This design was run with a modified .lib file in place of the original IHP SG13G2 PDK's. Gate delays, capacitances and power were changed (see the excerpt below), so these are not the results of the original IHP SG13G2. The PDK's .lef, .gds and wire RC files are unchanged.

===== config.mk =====
export PLATFORM = ihp-sg13g2
export DESIGN_NAME = multicycle_control
export DESIGN_NICKNAME = d
export VERILOG_FILES = /design/src/rtl/mips16_ctrl_pkg.sv /design/src/rtl/mem_wait_timer.sv /design/src/rtl/multicycle_control.sv
export SDC_FILE = /design/constraint.sdc
export NUM_CORES = 1
export LEC_CHECK = 0
export ABC_CLOCK_PERIOD_IN_PS = 900
export BUFFER_PORTS_ARGS = -buffer_cell sg13g2_buf_2
export CORE_AREA = 20 20 83 86
export CTS_CLUSTER_SIZE = 8
export DETAILED_ROUTE_END_ITERATION = 10
export DIE_AREA = 0 0 103 106
export LIB_FILES = /design/modified/sg13g2_stdcell_typ_1p20V_25C.lib
export PLACE_DENSITY = 0.68
export SLEW_MARGIN = 5
export SYNTH_ARGS = -nofsm -noshare
export SYNTH_HDL_FRONTEND = slang
export SYNTH_SLANG_ARGS = --single-unit

===== constraint.sdc =====
create_clock -name clock -period 0.9 [get_ports clock]
set_clock_uncertainty 0.05 [all_clocks]
set_input_delay 0.09 -clock clock [delete_from_list [all_inputs] [get_ports clock]]
set_output_delay 0.09 -clock clock [all_outputs]
set_load 0.02 [all_outputs]

===== src/rtl/mips16_ctrl_pkg.sv =====
// ---------------------------------------------------------------------------
// mips16_ctrl_pkg
//   Shared constants for the multi-cycle 16-bit MIPS control unit:
//   4-bit state encodings, opcode values (IR[15:12]), ALU operation codes,
//   ALU B-operand select codes, PC source codes, and an opcode classifier.
// ---------------------------------------------------------------------------
package mips16_ctrl_pkg;

   // State encodings. The debug port exposes these, so keep them stable.
   localparam logic [3:0] ST_IDLE      = 4'd0;
   localparam logic [3:0] ST_FETCH     = 4'd1;
   localparam logic [3:0] ST_DECODE    = 4'd2;
   localparam logic [3:0] ST_R_EXEC    = 4'd3;
   localparam logic [3:0] ST_R_WB      = 4'd4;
   localparam logic [3:0] ST_I_EXEC    = 4'd5;
   localparam logic [3:0] ST_I_WB      = 4'd6;
   localparam logic [3:0] ST_MEM_ADDR  = 4'd7;
   localparam logic [3:0] ST_MEM_READ  = 4'd8;
   localparam logic [3:0] ST_MEM_WB    = 4'd9;
   localparam logic [3:0] ST_MEM_WRITE = 4'd10;
   localparam logic [3:0] ST_BRANCH    = 4'd11;
   localparam logic [3:0] ST_TRAP      = 4'd12;

   // Opcodes. 0000-0011 and 0111 form the register-register group whose
   // ALU function comes from IR[14:12].
   localparam logic [3:0] OP_R0   = 4'b0000;
   localparam logic [3:0] OP_R1   = 4'b0001;
   localparam logic [3:0] OP_R2   = 4'b0010;
   localparam logic [3:0] OP_R3   = 4'b0011;
   localparam logic [3:0] OP_R7   = 4'b0111;
   localparam logic [3:0] OP_ADDI = 4'b0100;
   localparam logic [3:0] OP_LW   = 4'b0101;
   localparam logic [3:0] OP_SW   = 4'b0110;
   localparam logic [3:0] OP_BEQ  = 4'b1000;

   // alu_op codes
   localparam logic [1:0] ALU_ADD   = 2'b00;
   localparam logic [1:0] ALU_SUB   = 2'b01;
   localparam logic [1:0] ALU_FUNCT = 2'b10;

   // alu_src_b codes
   localparam logic [1:0] SRCB_B    = 2'b00;
   localparam logic [1:0] SRCB_INC  = 2'b01;
   localparam logic [1:0] SRCB_IMM  = 2'b10;
   localparam logic [1:0] SRCB_BOFF = 2'b11;

   // pc_source codes
   localparam logic [1:0] PCSRC_ALU    = 2'b00;
   localparam logic [1:0] PCSRC_ALUOUT = 2'b01;

   typedef enum logic [2:0] {
      CLS_R,
      CLS_I,
      CLS_LW,
      CLS_SW,
      CLS_BEQ,
      CLS_ILLEGAL
   } op_class_t;

   function automatic op_class_t op_class(input logic [3:0] op);
      op_class_t cls;
      cls = CLS_ILLEGAL;
      if (op == OP_R0 || op == OP_R1 || op == OP_R2 || op == OP_R3 || op == OP_R7)
         cls = CLS_R;
      else if (op == OP_ADDI)
         cls = CLS_I;
      else if (op == OP_LW)
         cls = CLS_LW;
      else if (op == OP_SW)
         cls = CLS_SW;
      else if (op == OP_BEQ)
         cls = CLS_BEQ;
      return cls;
   endfunction

endpackage


===== src/rtl/mem_wait_timer.sv =====
// ---------------------------------------------------------------------------
// mem_wait_timer
//   Counts cycles a memory request has waited for mem_ready and flags a
//   timeout when the count has reached WAIT_LIMIT with still no ready.
//   WAIT_LIMIT = 0 disables the timeout (counter simply saturates).
// Ports:
//   clock      in  system clock
//   reset_n    in  synchronous active-low reset
//   clear      in  restart count (state is changing)
//   active     in  a memory request is outstanding this cycle
//   mem_ready  in  memory completes the request this cycle
//   timeout    out request has expired this cycle (combinational)
// ---------------------------------------------------------------------------
module mem_wait_timer #(
   parameter int WAIT_LIMIT = 8
) (
   input  logic clock,
   input  logic reset_n,
   input  logic clear,
   input  logic active,
   input  logic mem_ready,
   output logic timeout
);

   localparam int CW = (WAIT_LIMIT < 2) ? 1 : $clog2(WAIT_LIMIT + 1);
   // With the timeout disabled the counter parks at all-ones instead.
   localparam logic [CW-1:0] SAT = (WAIT_LIMIT == 0) ? '1 : CW'(WAIT_LIMIT);

   logic [CW-1:0] count;

   always_ff @(posedge clock) begin
      if (!reset_n)
         count <= '0;
      else if (clear)
         count <= '0;
      else if (active && !mem_ready && count != SAT)
         count <= count + CW'(1);
   end

   // Ready in the same cycle the limit is reached takes priority.
   assign timeout = (WAIT_LIMIT != 0) && active && !mem_ready && (count == SAT);

endmodule


===== src/rtl/multicycle_control.sv =====
// ---------------------------------------------------------------------------
// multicycle_control
//   Control FSM for the multi-cycle 16-bit MIPS datapath. Decodes IR[15:12]
//   and sequences PC/IR/register-file/ALU-mux/memory strobes one step per
//   cycle, handshaking with the unified memory port and timing out stalled
//   requests.
// Configuration macro:
//   MC_ILLEGAL_TRAP_EN  defined: illegal opcode enters TRAP (trap=1, all
//                       strobes 0, left only by reset). Undefined: illegal
//                       opcode is a NOP that completes in DECODE.
// Parameters:
//   WAIT_LIMIT     max wait cycles per memory request; 0 = no timeout
// Ports:
//   clock, reset_n               clock, synchronous active-low reset
//   run                          execute enable, sampled at boundaries
//   opcode, zero, mem_ready      IR[15:12], ALU zero flag, memory done
//   mem_rd, mem_wr, iord         memory request strobes / address select
//   ir_write, pc_write,
//   pc_write_cond, pc_source     IR / PC load controls
//   reg_dst, reg_write,
//   mem_to_reg                   register-file write controls
//   alu_src_a, alu_src_b, alu_op ALU operand / operation selects
//   instr_done, bus_err          completion pulse, timeout pulse
//   state                        current state (debug)
//   trap                         (macro only) stuck on illegal opcode
// ---------------------------------------------------------------------------
module multicycle_control
   import mips16_ctrl_pkg::*;
#(
   parameter int WAIT_LIMIT = 8
) (
   input  logic       clock,
   input  logic       reset_n,
   input  logic       run,
   input  logic [3:0] opcode,
   input  logic       zero,
   input  logic       mem_ready,
   output logic       mem_rd,
   output logic       mem_wr,
   output logic       iord,
   output logic       ir_write,
   output logic       pc_write,
   output logic       pc_write_cond,
   output logic [1:0] pc_source,
   output logic       reg_dst,
   output logic       reg_write,
   output logic       mem_to_reg,
   output logic       alu_src_a,
   output logic [1:0] alu_src_b,
   output logic [1:0] alu_op,
   output logic       instr_done,
   output logic       bus_err,
   output logic [3:0] state
`ifdef MC_ILLEGAL_TRAP_EN
   ,
   output logic       trap
`endif
);

   logic [3:0] next_state;
   logic [3:0] boundary_next;
   logic       req_active;
   logic       timeout;
   op_class_t  cls;

   // The branch decision (zero) is folded into the PC enable by the
   // datapath; the FSM raises pc_write_cond regardless of the flag.
   logic unused_zero;
   assign unused_zero = zero;

   assign cls           = op_class(opcode);
   assign boundary_next = run ? ST_FETCH : ST_IDLE;
   assign req_active    = (state == ST_FETCH) || (state == ST_MEM_READ) ||
                          (state == ST_MEM_WRITE);

   mem_wait_timer #(
      .WAIT_LIMIT (WAIT_LIMIT)
   ) u_timer (
      .clock     (clock),
      .reset_n   (reset_n),
      .clear     (next_state != state),
      .active    (req_active),
      .mem_ready (mem_ready),
      .timeout   (timeout)
   );

   // NOTE: registered state uses non-blocking assignment so every flop
   // samples pre-edge values regardless of block ordering.
   always_ff @(posedge clock) begin
      if (!reset_n)
         state <= ST_IDLE;
      else
         state <= next_state;
   end

   always_comb begin
      next_state = state;
      case (state)
         ST_IDLE:      if (run) next_state = ST_FETCH;
         ST_FETCH: begin
            if (mem_ready)    next_state = ST_DECODE;
            else if (timeout) next_state = ST_IDLE;
         end
         ST_DECODE: begin
            case (cls)
               CLS_R:        next_state = ST_R_EXEC;
               CLS_I:        next_state = ST_I_EXEC;
               CLS_LW,
               CLS_SW:       next_state = ST_MEM_ADDR;
               CLS_BEQ:      next_state = ST_BRANCH;
`ifdef MC_ILLEGAL_TRAP_EN
               default:      next_state = ST_TRAP;
`else
               default:      next_state = boundary_next;
`endif
            endcase
         end
         ST_R_EXEC:    next_state = ST_R_WB;
         ST_I_EXEC:    next_state = ST_I_WB;
         ST_MEM_ADDR:  next_state = (cls == CLS_LW) ? ST_MEM_READ : ST_MEM_WRITE;
         ST_MEM_READ: begin
            if (mem_ready)    next_state = ST_MEM_WB;
            else if (timeout) next_state = ST_IDLE;
         end
         ST_MEM_WRITE: begin
            if (mem_ready)    next_state = boundary_next;
            else if (timeout) next_state = ST_IDLE;
         end
         ST_R_WB,
         ST_I_WB,
         ST_MEM_WB,
         ST_BRANCH:    next_state = boundary_next;
         ST_TRAP:      next_state = ST_TRAP;
         default:      next_state = ST_IDLE;
      endcase
   end

   // Outputs follow the state; the reset_n gate keeps every strobe low in
   // the reset cycle itself, so a pending request is dropped immediately.
   always_comb begin
      // NOTE: every output gets a default before the case so no path through
      // the block leaves a signal unassigned (which would infer a latch).
      mem_rd        = 1'b0;
      mem_wr        = 1'b0;
      iord          = 1'b0;
      ir_write      = 1'b0;
      pc_write      = 1'b0;
      pc_write_cond = 1'b0;
      pc_source     = PCSRC_ALU;
      reg_dst       = 1'b0;
      reg_write     = 1'b0;
      mem_to_reg    = 1'b0;
      alu_src_a     = 1'b0;
      alu_src_b     = SRCB_B;
      alu_op        = ALU_ADD;
      instr_done    = 1'b0;
      bus_err       = 1'b0;
`ifdef MC_ILLEGAL_TRAP_EN
      trap          = 1'b0;
`endif
      if (reset_n) begin
         case (state)
            ST_FETCH: begin
               mem_rd    = !timeout;
               alu_src_b = SRCB_INC;
               ir_write  = mem_ready;
               pc_write  = mem_ready;
               bus_err   = timeout;
            end
            ST_DECODE: begin
               alu_src_b = SRCB_BOFF;
`ifndef MC_ILLEGAL_TRAP_EN
               instr_done = (cls == CLS_ILLEGAL);
`endif
            end
            ST_R_EXEC: begin
               alu_src_a = 1'b1;
               alu_op    = ALU_FUNCT;
            end
            ST_R_WB: begin
               reg_dst    = 1'b1;
               reg_write  = 1'b1;
               instr_done = 1'b1;
            end
            ST_I_EXEC,
            ST_MEM_ADDR: begin
               alu_src_a = 1'b1;
               alu_src_b = SRCB_IMM;
            end
            ST_I_WB: begin
               reg_write  = 1'b1;
               instr_done = 1'b1;
            end
            ST_MEM_READ: begin
               mem_rd  = !timeout;
               iord    = 1'b1;
               bus_err = timeout;
            end
            ST_MEM_WB: begin
               mem_to_reg = 1'b1;
               reg_write  = 1'b1;
               instr_done = 1'b1;
            end
            ST_MEM_WRITE: begin
               mem_wr     = !timeout;
               iord       = 1'b1;
               instr_done = mem_ready;
               bus_err    = timeout;
            end
            ST_BRANCH: begin
               alu_src_a     = 1'b1;
               alu_op        = ALU_SUB;
               pc_write_cond = 1'b1;
               pc_source     = PCSRC_ALUOUT;
               instr_done    = 1'b1;
            end
`ifdef MC_ILLEGAL_TRAP_EN
            ST_TRAP:  trap = 1'b1;
`endif
            default: ;
         endcase
      end
   end

endmodule

===== ihp-sg13g2_excerpts/config.mk =====
# Some lines of ihp-sg13g2/config.mk
# A value set with ?= is a default, which the design's own settings replace.
export DONT_USE_CELLS += \
sg13g2_lgcp_1 \
sg13g2_sighold \
sg13g2_slgcp_1 \
sg13g2_dfrbp_2
export MIN_ROUTING_LAYER    ?= Metal2
export MAX_ROUTING_LAYER    ?= Metal5

===== ihp-sg13g2_excerpts/tech.lef =====
# Some lines of ihp-sg13g2/lef/sg13g2_tech.lef
LAYER Metal1
  TYPE ROUTING ;
  DIRECTION HORIZONTAL ;
  PITCH 0.42 ;
  WIDTH 0.16 ;
END Metal1
LAYER Metal2
  TYPE ROUTING ;
  DIRECTION VERTICAL ;
  PITCH 0.48 ;
  WIDTH 0.20 ;
END Metal2
LAYER Metal3
  TYPE ROUTING ;
  DIRECTION HORIZONTAL ;
  PITCH 0.42 ;
  WIDTH 0.20 ;
END Metal3
LAYER Metal4
  TYPE ROUTING ;
  DIRECTION VERTICAL ;
  PITCH 0.48 ;
  WIDTH 0.20 ;
END Metal4
LAYER Metal5
  TYPE ROUTING ;
  DIRECTION HORIZONTAL ;
  PITCH 0.42 ;
  WIDTH 0.20 ;
END Metal5
# Some lines of ihp-sg13g2/lef/sg13g2_stdcell.lef
SITE CoreSite
  CLASS CORE ;
  SIZE 0.48 BY 3.78 ;
END CoreSite

===== ihp-sg13g2_excerpts/setRC.tcl =====
# Some lines of ihp-sg13g2/setRC.tcl
# kohm/um and pF/um, for estimates until the routed wires are extracted.
set_layer_rc -layer Metal2 -resistance 2.53519E-03 -capacitance 1.69121E-04
set_layer_rc -layer Metal3 -resistance 1.54329E-03 -capacitance 1.82832E-04
set_layer_rc -layer Metal4 -resistance 6.31424E-04 -capacitance 1.66454E-04
set_layer_rc -layer Metal5 -resistance 6.84051E-04 -capacitance 8.57431E-05
set_wire_rc -signal -resistance 2.07259E-03 -capacitance 1.73072E-04
set_wire_rc -clock -resistance 2.48603E-03 -capacitance 1.44812E-04

===== ihp-sg13g2_excerpts/modified/cells.lib =====
/* modified .lib (not the original values) */
/* An excerpt, not the whole library; the values are the modified ones that the flow read. Cells:
   for some kinds of gate, the type with the most instances after synthesis (run 1). Some cells of
   the worst setup path after synthesis (run 1) are included. Some of that path's arcs have their
   delay table, with only the index points near the path's slews and loads. Further tables are
   examples, with their first few index points only. Other cells, attributes and tables are omitted.
   */
/* /design/modified/sg13g2_stdcell_typ_1p20V_25C.lib (modified) */
library (sg13g2_stdcell_typ_1p20V_25C) {
  delay_model : table_lookup;
  capacitive_load_unit (1,pf);
  leakage_power_unit : "1pW";
  time_unit : "1ns";
  voltage_unit : "1V";
  input_threshold_pct_fall : 50;
  input_threshold_pct_rise : 50;
  nom_voltage : 1.2;
  output_threshold_pct_fall : 50;
  output_threshold_pct_rise : 50;
  slew_lower_threshold_pct_fall : 20;
  slew_lower_threshold_pct_rise : 20;
  slew_upper_threshold_pct_fall : 80;
  slew_upper_threshold_pct_rise : 80;
  power_lut_template (POWER_7x7ds1) {
    variable_1 : input_transition_time;
    variable_2 : total_output_net_capacitance;
  }
  lu_table_template (TIMING_DELAY_7x7ds1) {
    variable_1 : input_net_transition;
    variable_2 : total_output_net_capacitance;
  }
  power_lut_template (passive_POWER_7x1ds1) {
    variable_1 : input_transition_time;
  }
  cell (sg13g2_a21oi_1) {
    area : 9.072;
    cell_leakage_power : 182.018;
    pin (Y) {
      direction : "output";
      function : "!((A1*A2)+B1)";
      timing () {
        related_pin : "A1";
        timing_sense : negative_unate;
        timing_type : combinational;
        cell_rise (TIMING_DELAY_7x7ds1) {
          index_1 ("0.0186, 0.0966, 0.174");
          index_2 ("0.001, 0.0234, 0.039");
          values ( \
            "0.0501939, 0.191212, 0.287548", \
            "0.0777331, 0.225943, 0.322732", \
            "0.0928082, 0.255144, 0.353164" \
          );
        }
      }
    }
    pin (A1) {
      direction : "input";
      capacitance : 0.00250155;
    }
    pin (A2) {
      direction : "input";
      capacitance : 0.00253108;
    }
    pin (B1) {
      direction : "input";
      capacitance : 0.00238898;
    }
  }
  cell (sg13g2_and2_1) {
    area : 9.072;
    cell_leakage_power : 276.596;
    pin (X) {
      direction : "output";
      function : "(A*B)";
      timing () {
        related_pin : "A";
        timing_sense : positive_unate;
        timing_type : combinational;
        cell_rise (TIMING_DELAY_7x7ds1) {
          index_1 ("0.0186, 0.0966");
          index_2 ("0.001, 0.0234, 0.039");
          values ( \
            "0.0371266, 0.0756459, 0.10012", \
            "0.0551528, 0.0942172, 0.118648" \
          );
        }
      }
    }
    pin (A) {
      direction : "input";
      capacitance : 0.00211032;
    }
    pin (B) {
      direction : "input";
      capacitance : 0.00210498;
    }
  }
  cell (sg13g2_buf_1) {
    area : 7.2576;
    cell_leakage_power : 222.84;
    pin (X) {
      direction : "output";
      function : "A";
    }
    pin (A) {
      direction : "input";
      capacitance : 0.00169754;
    }
  }
  cell (sg13g2_buf_8) {
    area : 23.5872;
    pin (X) {
      direction : "output";
      function : "A";
      timing () {
        related_pin : "A";
        timing_sense : positive_unate;
        timing_type : combinational;
        cell_fall (TIMING_DELAY_7x7ds1) {
          index_1 ("0.0186, 0.0966");
          index_2 ("0.001, 0.1872, 0.312");
          values ( \
            "0.0416069, 0.0848654, 0.108439", \
            "0.0661307, 0.110188, 0.133801" \
          );
        }
      }
    }
    pin (A) {
      direction : "input";
      capacitance : 0.00642433;
    }
  }
  cell (sg13g2_dfrbpq_1) {
    area : 48.9888;
    cell_leakage_power : 643.25;
    pin (Q) {
      direction : "output";
      function : "IQ";
      timing () {
        related_pin : "CLK";
        timing_sense : non_unate;
        timing_type : rising_edge;
        cell_fall (TIMING_DELAY_7x7ds1) {
          index_1 ("0.0186, 0.0966");
          index_2 ("0.0234, 0.039");
          values ( \
            "0.188206, 0.219358", \
            "0.222168, 0.253443" \
          );
        }
      }
    }
    pin (CLK) {
      direction : "input";
      capacitance : 0.00285277;
      internal_power () {
        rise_power (passive_POWER_7x1ds1) {
          index_1 ("0.0186, 0.0966");
          values ( \
            "0.017233, 0.0166304" \
          );
        }
      }
    }
    pin (D) {
      direction : "input";
      capacitance : 0.00146221;
    }
    pin (RESET_B) {
      direction : "input";
      capacitance : 0.00523926;
    }
    ff (IQ,IQN) {
      clear : "RESET_B'";
      clocked_on : "CLK";
      next_state : "D";
    }
  }
  cell (sg13g2_inv_1) {
    area : 5.4432;
    cell_leakage_power : 108.366;
    pin (Y) {
      direction : "output";
      function : "!(A)";
      timing () {
        related_pin : "A";
        timing_sense : negative_unate;
        timing_type : combinational;
        cell_rise (TIMING_DELAY_7x7ds1) {
          index_1 ("0.0186, 0.0966, 0.174");
          index_2 ("0.001, 0.0234, 0.039");
          values ( \
            "0.0141896, 0.0585789, 0.0884145", \
            "0.027485, 0.0878915, 0.118916", \
            "0.0341269, 0.111111, 0.145754" \
          );
        }
      }
    }
    pin (A) {
      direction : "input";
      capacitance : 0.0026954;
    }
  }
  cell (sg13g2_nand2_1) {
    area : 7.2576;
    cell_leakage_power : 123.493;
    pin (Y) {
      direction : "output";
      function : "!(A*B)";
      timing () {
        related_pin : "B";
        timing_sense : negative_unate;
        timing_type : combinational;
        cell_fall (TIMING_DELAY_7x7ds1) {
          index_1 ("0.0186, 0.0966");
          index_2 ("0.001, 0.0234");
          values ( \
            "0.0238414, 0.087159", \
            "0.0405922, 0.112241" \
          );
        }
      }
      internal_power () {
        related_pin : "B";
        rise_power (POWER_7x7ds1) {
          index_1 ("0.0186, 0.0966, 0.174");
          index_2 ("0.001, 0.0234");
          values ( \
            "0.00306904, 0.00330117", \
            "0.00282902, 0.00308699", \
            "0.00301206, 0.00298997" \
          );
        }
      }
    }
    pin (A) {
      direction : "input";
      capacitance : 0.00294365;
    }
    pin (B) {
      direction : "input";
      capacitance : 0.00303768;
    }
  }
  cell (sg13g2_nor2_1) {
    area : 7.2576;
    cell_leakage_power : 144.287;
    pin (Y) {
      direction : "output";
      function : "!(A+B)";
      timing () {
        related_pin : "A";
        timing_sense : negative_unate;
        timing_type : combinational;
        cell_rise (TIMING_DELAY_7x7ds1) {
          index_1 ("0.0186, 0.0966");
          index_2 ("0.001, 0.0234");
          values ( \
            "0.0276856, 0.114125", \
            "0.043303, 0.134666" \
          );
        }
      }
      internal_power () {
        related_pin : "B";
        rise_power (POWER_7x7ds1) {
          index_1 ("0.0186, 0.0966, 0.174");
          index_2 ("0.001, 0.0234");
          values ( \
            "0.00221144, 0.00262507", \
            "0.00212886, 0.0023743", \
            "0.00228141, 0.00235241" \
          );
        }
      }
    }
    pin (A) {
      direction : "input";
      capacitance : 0.00316231;
    }
    pin (B) {
      direction : "input";
      capacitance : 0.00303582;
    }
  }
  cell (sg13g2_nor3_1) {
    area : 9.072;
    pin (Y) {
      direction : "output";
      function : "!(A+B+C)";
      timing () {
        related_pin : "B";
        timing_sense : negative_unate;
        timing_type : combinational;
        cell_rise (TIMING_DELAY_7x7ds1) {
          index_1 ("0.0186, 0.0966");
          index_2 ("0.001, 0.0234");
          values ( \
            "0.047077, 0.178309", \
            "0.0636787, 0.19727" \
          );
        }
      }
    }
    pin (A) {
      direction : "input";
      capacitance : 0.00313142;
    }
    pin (B) {
      direction : "input";
      capacitance : 0.00314315;
    }
    pin (C) {
      direction : "input";
      capacitance : 0.00301471;
    }
  }
  cell (sg13g2_o21ai_1) {
    area : 9.072;
    cell_leakage_power : 174.763;
    pin (Y) {
      direction : "output";
      function : "!((A1+A2)*B1)";
      timing () {
        related_pin : "A1";
        timing_sense : negative_unate;
        timing_type : combinational;
        cell_rise (TIMING_DELAY_7x7ds1) {
          index_1 ("0.0186, 0.0966, 0.174");
          index_2 ("0.001, 0.0234, 0.039");
          values ( \
            "0.0501311, 0.16772, 0.248238", \
            "0.0715112, 0.192024, 0.272754", \
            "0.085413, 0.212824, 0.293849" \
          );
        }
      }
    }
    pin (A1) {
      direction : "input";
      capacitance : 0.00262981;
    }
    pin (A2) {
      direction : "input";
      capacitance : 0.00260567;
    }
    pin (B1) {
      direction : "input";
      capacitance : 0.00250351;
    }
  }
  cell (sg13g2_or3_2) {
    area : 14.5152;
    cell_leakage_power : 303.285;
    pin (X) {
      direction : "output";
      function : "(A+B+C)";
      timing () {
        related_pin : "A";
        timing_sense : positive_unate;
        timing_type : combinational;
        cell_rise (TIMING_DELAY_7x7ds1) {
          index_1 ("0.0186, 0.0966");
          index_2 ("0.001, 0.0468, 0.078");
          values ( \
            "0.0461706, 0.0918381, 0.119073", \
            "0.0733119, 0.119418, 0.146574" \
          );
        }
      }
    }
    pin (A) {
      direction : "input";
      capacitance : 0.00209441;
    }
    pin (B) {
      direction : "input";
      capacitance : 0.00204245;
    }
    pin (C) {
      direction : "input";
      capacitance : 0.00194134;
    }
  }
  cell (sg13g2_tiehi) {
    area : 7.2576;
    cell_leakage_power : 89.4218;
    pin (L_HI) {
      direction : "output";
      function : "1";
    }
  }
  cell (sg13g2_xor2_1) {
    area : 14.5152;
    cell_leakage_power : 321.582;
    pin (X) {
      direction : "output";
      function : "(A^B)";
      timing () {
        related_pin : "A";
        timing_sense : non_unate;
        timing_type : combinational;
        cell_rise (TIMING_DELAY_7x7ds1) {
          index_1 ("0.0186, 0.0966, 0.174");
          index_2 ("0.001, 0.0234");
          values ( \
            "0.0446319, 0.144907", \
            "0.0663781, 0.170063", \
            "0.079686, 0.191239" \
          );
        }
      }
    }
    pin (A) {
      direction : "input";
      capacitance : 0.00459622;
    }
    pin (B) {
      direction : "input";
      capacitance : 0.00410849;
    }
  }
}

(results with the modified .lib)
# The excerpt's cells in the synthesized netlist (run 1)
# cell_type n total_area_um2
set synth_cells_by_type {}
lappend synth_cells_by_type {nor2_1 16 116.1}
lappend synth_cells_by_type {nand2_1 13 94.3}
lappend synth_cells_by_type {a21oi_1 10 90.7}
lappend synth_cells_by_type {o21ai_1 9 81.6}
lappend synth_cells_by_type {dfrbpq_1 8 391.9}
lappend synth_cells_by_type {and2_1 8 72.6}
lappend synth_cells_by_type {nor3_1 8 72.6}
lappend synth_cells_by_type {buf_1 7 50.8}
lappend synth_cells_by_type {inv_1 7 38.1}
lappend synth_cells_by_type {buf_8 4 94.3}
lappend synth_cells_by_type {xor2_1 3 43.5}
lappend synth_cells_by_type {or3_2 1 14.5}
lappend synth_cells_by_type {tiehi 1 7.3}
lappend synth_cells_by_type {{types not in the excerpt (19)} 49 558.7}
lappend synth_cells_by_type {{all cells} 144 1727.2}

# Cell delays on the worst setup path before layout (run 1)
# No wires, ideal clock.
dict set report synth_path_start {
  path_type {register -> output}
  launch_clk_at_ns 0.0000
}
# cell_type arc edge_in_out input_transition_ns output_load_pF cell_delay_ns out_arrival_ns
set synth_arcs {}
lappend synth_arcs {dfrbpq_1 {CLK -> Q} {rise -> fall} 0.0000 0.0263 0.1859 0.1859}
lappend synth_arcs {buf_8 {A -> X} {fall -> fall} 0.0786 0.0185 0.0646 0.2505}
lappend synth_arcs {buf_1 {A -> X} {fall -> fall} 0.0162 0.0281 0.0775 0.3280}
lappend synth_arcs {nor2_1 {A -> Y} {fall -> rise} 0.0619 0.0063 0.0575 0.3856}
lappend synth_arcs {nand2_1 {B -> Y} {rise -> fall} 0.0488 0.0087 0.0531 0.4387}
lappend synth_arcs {nor3_1 {B -> Y} {fall -> rise} 0.0428 0.0217 0.1743 0.6130}
lappend synth_arcs {buf_1 {A -> X} {rise -> rise} 0.2004 0.0200 0.1095 0.7225}
dict set report synth_path_end {
  t_arrival_ns 0.7225
  required_ns 0.7600
  setup_slack_ns 0.0375
}

(results with the modified .lib)
==> results of run 1 <==
[per-stage QoR]
step	worst slack [ps]	power (mW)	instances	cell area, um^2
detailed placement	-4.72	1.03	193	2040
floorplan	37.5	0.954	151	1780
global route	-81.0	1.36	212	2400
global placement	18.8	1.03	193	2040
CTS	1.86	1.24	202	2130
finish	-23.1	1.31	212	2400
[cells in the final DEF (no fill, tap or decap), types with 4 or more instances in the layout]
| cell type | n |
|---|---|
| nor4_2 | 6 |
| a21oi_1 | 5 |
| nor2_1 | 14 |
| nor2b_1 | 5 |
| nand2_1 | 12 |
| buf_8 | 4 |
| a21oi_2 | 6 |
| nand3_1 | 5 |
| nor3_1 | 6 |
| buf_2 | 41 |
| o21ai_1 | 9 |
| and2_1 | 7 |
| buf_1 | 31 |
| inv_1 | 6 |
| dfrbpq_1 | 5 |
| tiehi | 8 |
[kinds of logic after synthesis]
kind of cell / Yosys count / synth area share [%]
DFF: 8 / 22.7
and+or+nand+nor: 80 / 42.4
AOI/OAI and AO/OA: 28 / 16.7
other: 2 / 0.840
buffers and inverters: 22 / 14.0
xor gates and xnor gates: 4 / 3.36
[Yosys cell counts (all sizes together)]
| library cell | n |
|---|---|
| a21o | 2 |
| a21oi | 11 |
| a221oi | 3 |
| a22oi | 3 |
| and2 | 8 |
| and3 | 2 |
| and4 | 1 |
| buf | 15 |
| dfrbpq | 8 |
| inv | 7 |
| nand2 | 13 |
| nand2b | 5 |
| nand3 | 5 |
| nand3b | 2 |
| nand4 | 3 |
| nor2 | 17 |
| nor2b | 7 |
| nor3 | 8 |
| nor4 | 7 |
| o21ai | 9 |
| or3 | 1 |
| or4 | 1 |
| tiehi | 1 |
| tielo | 1 |
| xnor2 | 1 |
| xor2 | 3 |
[routing by layer]
metal	GRT usage, %	up-vias	share of wire, %
Metal1	-	624	-
Metal2	14.7	581	50
Metal3	8.89	48	45
Metal4	0.184	0	5.5
Metal5	0	-	0
[worst max-delay path, delay by kind of cell (launching register included)]
kind / cells / cell delay (ps)
AND/OR/NAND/NOR: 3 / 170
AO/OA/AOI/OAI: 2 / 110
flip-flops: 1 / 190
buffers and inverters: 6 / 300
[registers in the layout, summed over array words and instances, names as in the netlist]
signal	cells
state	4
u_timer.count	4
[repair_timing]
item | CTS | global route
setup buffers | 6 | 12
endpoints found under the hold margin | 0 | 0
hold buffers | 0 | 0
pin swaps | 2 | 17
resized for setup | 4 | 32
setup endpoints to repair | 5 | 16
[cell type report]
type,instances,area (um^2)
inverter,7,39.9
fill,225,1370
tie,9,65.3
sequential,8,397
timing repair buffer,73,664
multi-input combinational,112,1210
clock buffer,3,27.2
[power by group]
group	switching, mW	internal, mW
clock	0.0758	0.126
combinational	0.142	0.191
sequential	0.00696	0.770
[worst max path at each step]
stage,end,slack [ps]
2_1_floorplan,pc_write,40
3_3_place_gp,u_timer.count[3]$_SDFFE_PP0P_,20
3_5_place_dp,u_timer.count[3]$_SDFFE_PP0P_,-5
4_1_cts,bus_err,2
5_1_grt,u_timer.count[1]$_SDFFE_PP0P_,-80
6_report,state[0]$_SDFF_PN0_,-20
==> flow_summary.json, run 1 <==
{
  "r2r_start": "state[0]$_SDFF_PN0_",
  "peakVddDrop_mv": 3.75,
  "dr_wl_metal4_um": 257,
  "num_rows": 16,
  "wl_metal2_mm": 2.34,
  "layout-drive-gt1-share_pct": 34.4,
  "dpl.hpwl_mm": 3.44,
  "finish.utilization_pct": 63.7,
  "yosysUniqueCellTypes": 32,
  "max_cap_viol_count": 0,
  "vias": 1253,
  "maxSlewHeadroom_pct": 93.6,
  "overflow": 0,
  "synth_seq_cells": 8,
  "wl_metal3_mm": 2.11,
  "start_kind": "flop",
  "wl_mm": 4.71,
  "hold_depth": 3,
  "num_antenna_cells": 0,
  "grt_pass1_wl_mm": 7.04,
  "path_max_fanout": 4,
  "ios": 31,
  "violations": "setup timing",
  "crit_chain": "buf_8 -> buf_8 -> nand2b_2 -> buf_1 -> buf_2 -> nor3_2 -> a221oi_1 -> buf_2 -> buf_1 -> o21ai_1 -> and2_1",
  "syn_area_um2": 1730,
  "syn_inst": 144,
  "die_h_um": 106,
  "drv_fanout": 0,
  "taps": 0,
  "max_stage_delay_ps": 190,
  "die_area_um2": 10900,
  "cts.sinks": 8,
  "drv_slew": 0,
  "hold_path.class": "primary input to flop",
  "p_leak_nw": 156,
  "cp_slowest_cell": "dfrbpq_2",
  "htree_levels": 1,
  "synth_top_area_share_pct": 22.7,
  "setup_ws_ps": -23.1,
  "cts.path.max_buffers": 2,
  "min_to": "state[1]$_SDFF_PN0_",
  "synth_area_leaders": "dfrbpq_1 23%, nor2_1 6.7%, buf_8 5.5%",
  "hold_viol": 0,
  "hold_start": "reset_n",
  "yosysWarnings": 1,
  "cellPowerDensity_nw_per_um2": 546,
  "r2r_slack_ps": -20,
  "timing.hold.ws_ps": 175,
  "grt_antenna_before_repair": 0,
  "outcome": "complete, but fails checks",
  "gp_congestion": 0.570,
  "drc": 0,
  "cts_tree": "done",
  "finalSetupTns_ps": -55.4,
  "chipWidth_um": 103,
  "fin_crit_sh_pct": 103,
  "grt_max_degree": 9,
  "rsz0062_at_grt": "yes",
  "clk_latency_ps": 100,
  "syn_area_per_cell_um2": 12.0,
  "coreArea_um2": 3770,
  "clk_pin_slew_ps": 30,
  "crit_arrival_ps": 870,
  "area_growth_pct": 39.1,
  "clockRootBuffer": "buf_2",
  "wl_per_cell_um": 22.2,
  "r2r-end": "state[0]$_SDFF_PN0_",
  "initial_core_util_pct": 45.8,
  "seq_area_frac_synth_pct": 22.7,
  "final-setup-viol-count": 5,
  "finalNetCount": 223,
  "period_needed_ps": 923,
  "via_per_inst": 5.91,
  "track_usage_pct": 5.72,
  "critPathKind": "flop to flop",
  "drt_iter0_markers": 76,
  "crit_start": "state[0]$_SDFF_PN0_",
  "grt_pass1_vias": 1223,
  "antenna_left": 0,
  "endpoint_kind": "flop",
  "reg2regPathDepth": 11,
  "io_buffers": 28,
  "required_ps": 840,
  "worst_pin_slew_ps": 159,
  "yosysTopAreaCell": "dfrbpq_1",
  "fmax_mhz": 1080,
  "drtPass1Iterations": 4,
  "cts_buffers": 3
}
Power figures use the tool's default switching activity.
==> inputs of run 2 (changes only) <==
--- a/config.mk
+++ b/config.mk
@@ -17,3 +17,4 @@
 export SYNTH_ARGS = -nofsm -noshare
 export SYNTH_HDL_FRONTEND = slang
 export SYNTH_SLANG_ARGS = --single-unit
+export TNS_END_PERCENT = 30
(results with the modified .lib)
==> flow_summary.json, run 2 (synthesis results as in run 1) <==
{
  "grt_antenna_before_repair": 0,
  "nFillCells": 231,
  "final-setup-viol-count": 3,
  "num_rows": 16,
  "worst_pin_slew_ps": 157,
  "clk_pin_slew_ps": 30,
  "cts.sinks": 8,
  "violations": "setup timing",
  "finalSetupTns_ps": -41.1,
  "final_cell_mix": "40 x buf_2, 25 x buf_1, 15 x nor2_1",
  "htree_levels": 1,
  "track_usage_pct": 5.72,
  "drt_iter0_markers": 57,
  "wl_per_cell_um": 21.7,
  "hold_path.class": "primary input to flop",
  "p_leak_nw": 161,
  "outcome": "complete, but fails checks",
  "peakVddDrop_mv": 3.21,
  "placed_cells": 193,
  "vias": 1186,
  "via_per_inst": 5.79,
  "period_needed_ps": 921,
  "postCtsHoldBufs": 0,
  "finalNetCount": 216,
  "clk_latency_ps": 90,
  "overflow": 0,
  "coreArea_um2": 3770,
  "fmax_mhz": 1090,
  "fin_crit_sh_pct": 102,
  "dpl.hpwl_mm": 3.44,
  "drtPass1Iterations": 4,
  "gp_congestion": 0.570,
  "wl_metal2_mm": 2.22,
  "grt_max_degree": 9,
  "crit_arrival_ps": 780,
  "dr_wl_metal4_um": 194,
  "max_cap_viol_count": 0,
  "required_ps": 760,
  "cts_buffers": 3,
  "finalNonFillerCells": 205,
  "final_common_cell": "buf_2",
  "reg.largest.list": "state x4, u_timer.count x4",
  "r2r_start": "state[0]$_SDFF_PN0_",
  "critPathKind": "flop to output port",
  "num_antenna_cells": 0,
  "maxSlewHeadroom_pct": 93.7,
  "start_kind": "flop",
  "wl_metal3_mm": 2.03,
  "cts_tree": "done",
  "antenna_left": 0,
  "drc": 0,
  "die_h_um": 106,
  "timing.hold.ws_ps": 179,
  "chipWidth_um": 103,
  "path_max_fanout": 4,
  "hold_start": "reset_n",
  "setup_ws_ps": -20.8,
  "area_growth_pct": 34.7,
  "initial_core_util_pct": 45.8,
  "clockRootBuffer": "buf_2",
  "drv_slew": 0,
  "crit_start": "state[0]$_SDFF_PN0_",
  "rsz0062_at_grt": "yes",
  "taps": 0,
  "layout-drive-gt1-share_pct": 32.7,
  "cellPowerDensity_nw_per_um2": 555,
  "die_area_um2": 10900,
  "ios": 31,
  "hold_viol": 0,
  "wl_mm": 4.44,
  "io_buffers": 28,
  "cts.path.max_buffers": 2,
  "grt_pass1_wl_mm": 7.04,
  "endpoint_kind": "output port",
  "grt_pass1_vias": 1223,
  "drv_fanout": 0
}
run 2: worst max-delay path, stage by stage (launching register included):
cell and delay, ps:
dfrbpq_2 190, buf_8 50, buf_8 40, nand2b_2 70
o21ai_1 40, nand2_1 60, nor3_2 80, buf_8 60
and2_1 50, buf_8 40
run 2: path summary, 6_finish.rpt:
kind	end	slack, ps	cells past startpoint
setup / recovery	bus_err	-20	9
hold / removal	state[1]$_SDFF_PN0_	180	3
setup reg to reg	state[0]$_SDFF_PN0_	0	11
hold reg to reg	u_timer.count[2]$_SDFFE_PP0P_	260	2
run 2: where the power goes:
part	internal (mW)	switching, mW	total, mW
clock	0.126	0.0739	0.200
sequential	0.770	0.00670	0.777
combinational	0.177	0.136	0.313
run 2: metal layers:
layer   share of wire, %  track usage, %  vias to the layer above
Metal1                 -               -                      612
Metal2                50            14.7                      532
Metal3                46            8.89                       42
Metal4               4.4           0.184                        0
Metal5                 0               0                        -
run 2: cell type report:
type	instances	area, um^2	area share [%]
inverter	7	38.1	1.64
timing repair buffer	66	611	26.3
sequential	8	397	17.1
tie	9	65.3	2.81
clock buffer	3	27.2	1.17
multi-input combinational	112	1190	51.0
run 2: what timing repair did:
action | in CTS | in global routing
setup endpoints to repair | 5 | 16
pin swaps | 2 | 10
setup buffers | 6 | 3
gates resized for setup | 4 | 26
run 2: metrics by stage:
stage	area, um^2	setup WS (ps)	power [mW]	utilization [%]
2_1_floorplan	1780	37.5	0.954	-
3_3_place_gp	2040	18.8	1.03	54.2
3_5_place_dp	2040	-4.72	1.03	54.2
4_1_cts	2130	1.86	1.24	56.4
5_1_grt	2330	-74.4	1.34	61.6
6_report	2330	-20.8	1.29	61.6
==> inputs of run 3 (changes only) <==
--- a/config.mk
+++ b/config.mk
@@ -7,12 +7,11 @@
 export LEC_CHECK = 0
 export ABC_CLOCK_PERIOD_IN_PS = 900
 export BUFFER_PORTS_ARGS = -buffer_cell sg13g2_buf_2
-export CORE_AREA = 20 20 83 86
+export CORE_MARGIN = 20
+export CORE_UTILIZATION = 40
 export CTS_CLUSTER_SIZE = 8
 export DETAILED_ROUTE_END_ITERATION = 10
-export DIE_AREA = 0 0 103 106
 export LIB_FILES = /design/modified/sg13g2_stdcell_typ_1p20V_25C.lib
-export PLACE_DENSITY = 0.68
 export SLEW_MARGIN = 5
 export SYNTH_ARGS = -nofsm -noshare
 export SYNTH_HDL_FRONTEND = slang
==> constraint.sdc (replaced) <==
create_clock -name clock -period 0.9 [get_ports clock]
set_clock_uncertainty 0.05 [all_clocks]
set_input_delay 0.18 -clock clock [delete_from_list [all_inputs] [get_ports clock]]
set_output_delay 0.18 -clock clock [all_outputs]
set_load 0.02 [all_outputs]
(results with the modified .lib)
==> flow_summary.json, run 3 (synthesis results as in run 1) <==
{
  "final_cell_mix": "44 x buf_1, 40 x buf_2, 9 x nor2_2, 9 x o21ai_1, 9 x nand2_1",
  "coreArea_um2": 3950,
  "drv_slew": 0,
  "outcome": "complete, but fails checks",
  "die_area_um2": 11200,
  "drt_iter0_markers": 107,
  "path_max_fanout": 7,
  "grt_max_degree": 9,
  "chipWidth_um": 106,
  "endpoint_kind": "flop",
  "reg2regPathDepth": 7,
  "place_area_um2": 2140,
  "hold_path.class": "primary input to flop",
  "reg.largest.list": "state x4, u_timer.count x4",
  "clk_pin_slew_ps": 30,
  "power_mw": 1.37,
  "finalSetupTns_ps": -572,
  "hold_start": "reset_n",
  "grt_pass1_wl_mm": 7.73,
  "worst_pin_slew_ps": 235,
  "cellPowerDensity_nw_per_um2": 512,
  "period_needed_ps": 976,
  "drc": 0,
  "setup_ws_ps": -76.1,
  "wl_per_cell_um": 23.0,
  "cts_buffers": 3,
  "wl_metal2_mm": 2.71,
  "start_kind": "flop",
  "overflow": 0,
  "area_growth_pct": 54.8,
  "cts.sinks": 8,
  "cts.path.max_buffers": 2,
  "track_usage_pct": 6.24,
  "top_layer": "Metal4",
  "r2r_start": "state[0]$_SDFF_PN0_",
  "num_antenna_cells": 0,
  "required_ps": 830,
  "clk_latency_ps": 100,
  "io_buffers": 28,
  "timing.hold.ws_ps": 232,
  "taps": 0,
  "wl_mm": 5.32,
  "drtPass1Iterations": 4,
  "postCtsHoldBufs": 0,
  "clockRootBuffer": "buf_2",
  "max_cap_viol_count": 0,
  "hold_depth": 3,
  "initial_core_util_pct": 43.8,
  "final-setup-viol-count": 14,
  "rsz0062_at_grt": "yes",
  "hold_viol": 0,
  "die_h_um": 106,
  "dr_wl_metal4_um": 316,
  "grt_antenna_before_repair": 0,
  "finalNonFillerCells": 231,
  "dpl.hpwl_mm": 3.66,
  "gp_congestion": 0.603,
  "ios": 31,
  "drv_fanout": 0,
  "final_common_cell": "buf_1",
  "grt_pass1_vias": 1286,
  "fin_crit_sh_pct": 108,
  "nFillCells": 212,
  "placed_cells": 205,
  "via_per_inst": 5.82,
  "antenna_left": 0,
  "vias": 1344,
  "finalNetCount": 242,
  "layout-drive-gt1-share_pct": 39.8,
  "r2r-end": "u_timer.count[3]$_SDFFE_PP0P_",
  "min_to": "state[1]$_SDFF_PN0_",
  "violations": "setup timing",
  "fmax_mhz": 1020,
  "maxSlewHeadroom_pct": 90.6,
  "design_area_um2": 2670,
  "cts_tree": "done",
  "p_leak_nw": 158,
  "crit_arrival_ps": 910,
  "critPathKind": "flop to flop",
  "htree_levels": 1,
  "r2r_slack_ps": -80,
  "peakVddDrop_mv": 3.80,
  "wl_metal3_mm": 2.29,
  "num_rows": 16
}
run 3: cell count changes in the layout (fill, tap and decap cells not counted), sizes merged:
cell	previous run	this run
buf	69	95
run 3: layout make-up:
type | count | area, um^2 | share of cell area [%]
Multi-Input combinational cell | 112 | 1260 | 47.2
Clock buffer | 3 | 27.2 | 1.02
Tie cell | 9 | 65.3 | 2.44
Inverter | 7 | 41.7 | 1.56
Sequential cell | 8 | 399 | 14.9
Timing Repair Buffer | 92 | 878 | 32.8
run 3: where the power goes:
group	switching, mW	internal [mW]	total, mW
sequential	0.00385	0.771	0.775
clock	0.0748	0.126	0.201
combinational	0.163	0.230	0.393
run 3: routing by layer:
layer   vias up  GRT usage (%)
Metal4        0         0.0443
Metal5        -              0
Metal1      667              -
Metal3       61           9.26
Metal2      616           16.6
run 3: how the worst max path moves through the flow:
stage	from	end	slack, ps	depth (start not counted)
finish	state[0]$_SDFF_PN0_	u_timer.count[3]$_SDFFE_PP0P_	-80	7
detailed placement	state[0]$_SDFF_PN0_	u_timer.count[3]$_SDFFE_PP0P_	-30	6
global route	state[0]$_SDFF_PN0_	u_timer.count[2]$_SDFFE_PP0P_	-130	7
global placement	state[3]$_SDFF_PN0_	u_timer.count[1]$_SDFFE_PP0P_	9	5
floorplan	state[1]$_SDFF_PN0_	mem_rd	-30	6
CTS	state[1]$_SDFF_PN0_	u_timer.count[0]$_SDFFE_PP0P_	-20	13
run 3: worst max-delay path, stage by stage, from the launching register on:
cell and delay [ps]:
dfrbpq_2 180, buf_4 70, nand2b_1 50, o21ai_1 50, a221oi_1 250, nor2b_2 70, buf_1 60, nor4_2 90
run 3: what timing repair did:
item,4_1_cts,5_1_grt
pin swaps,9,14
setup endpoints to repair,20,21
gates resized for setup,28,36
setup buffers,14,14
run 3: through the flow:
step,utilization [%],worst slack [ps]
6_report,67.7,-76.1
5_1_grt,67.7,-129
4_1_cts,61.2,-15.3
3_5_place_dp,54.3,-31.7
3_3_place_gp,54.3,8.53
2_1_floorplan,-,-32.6
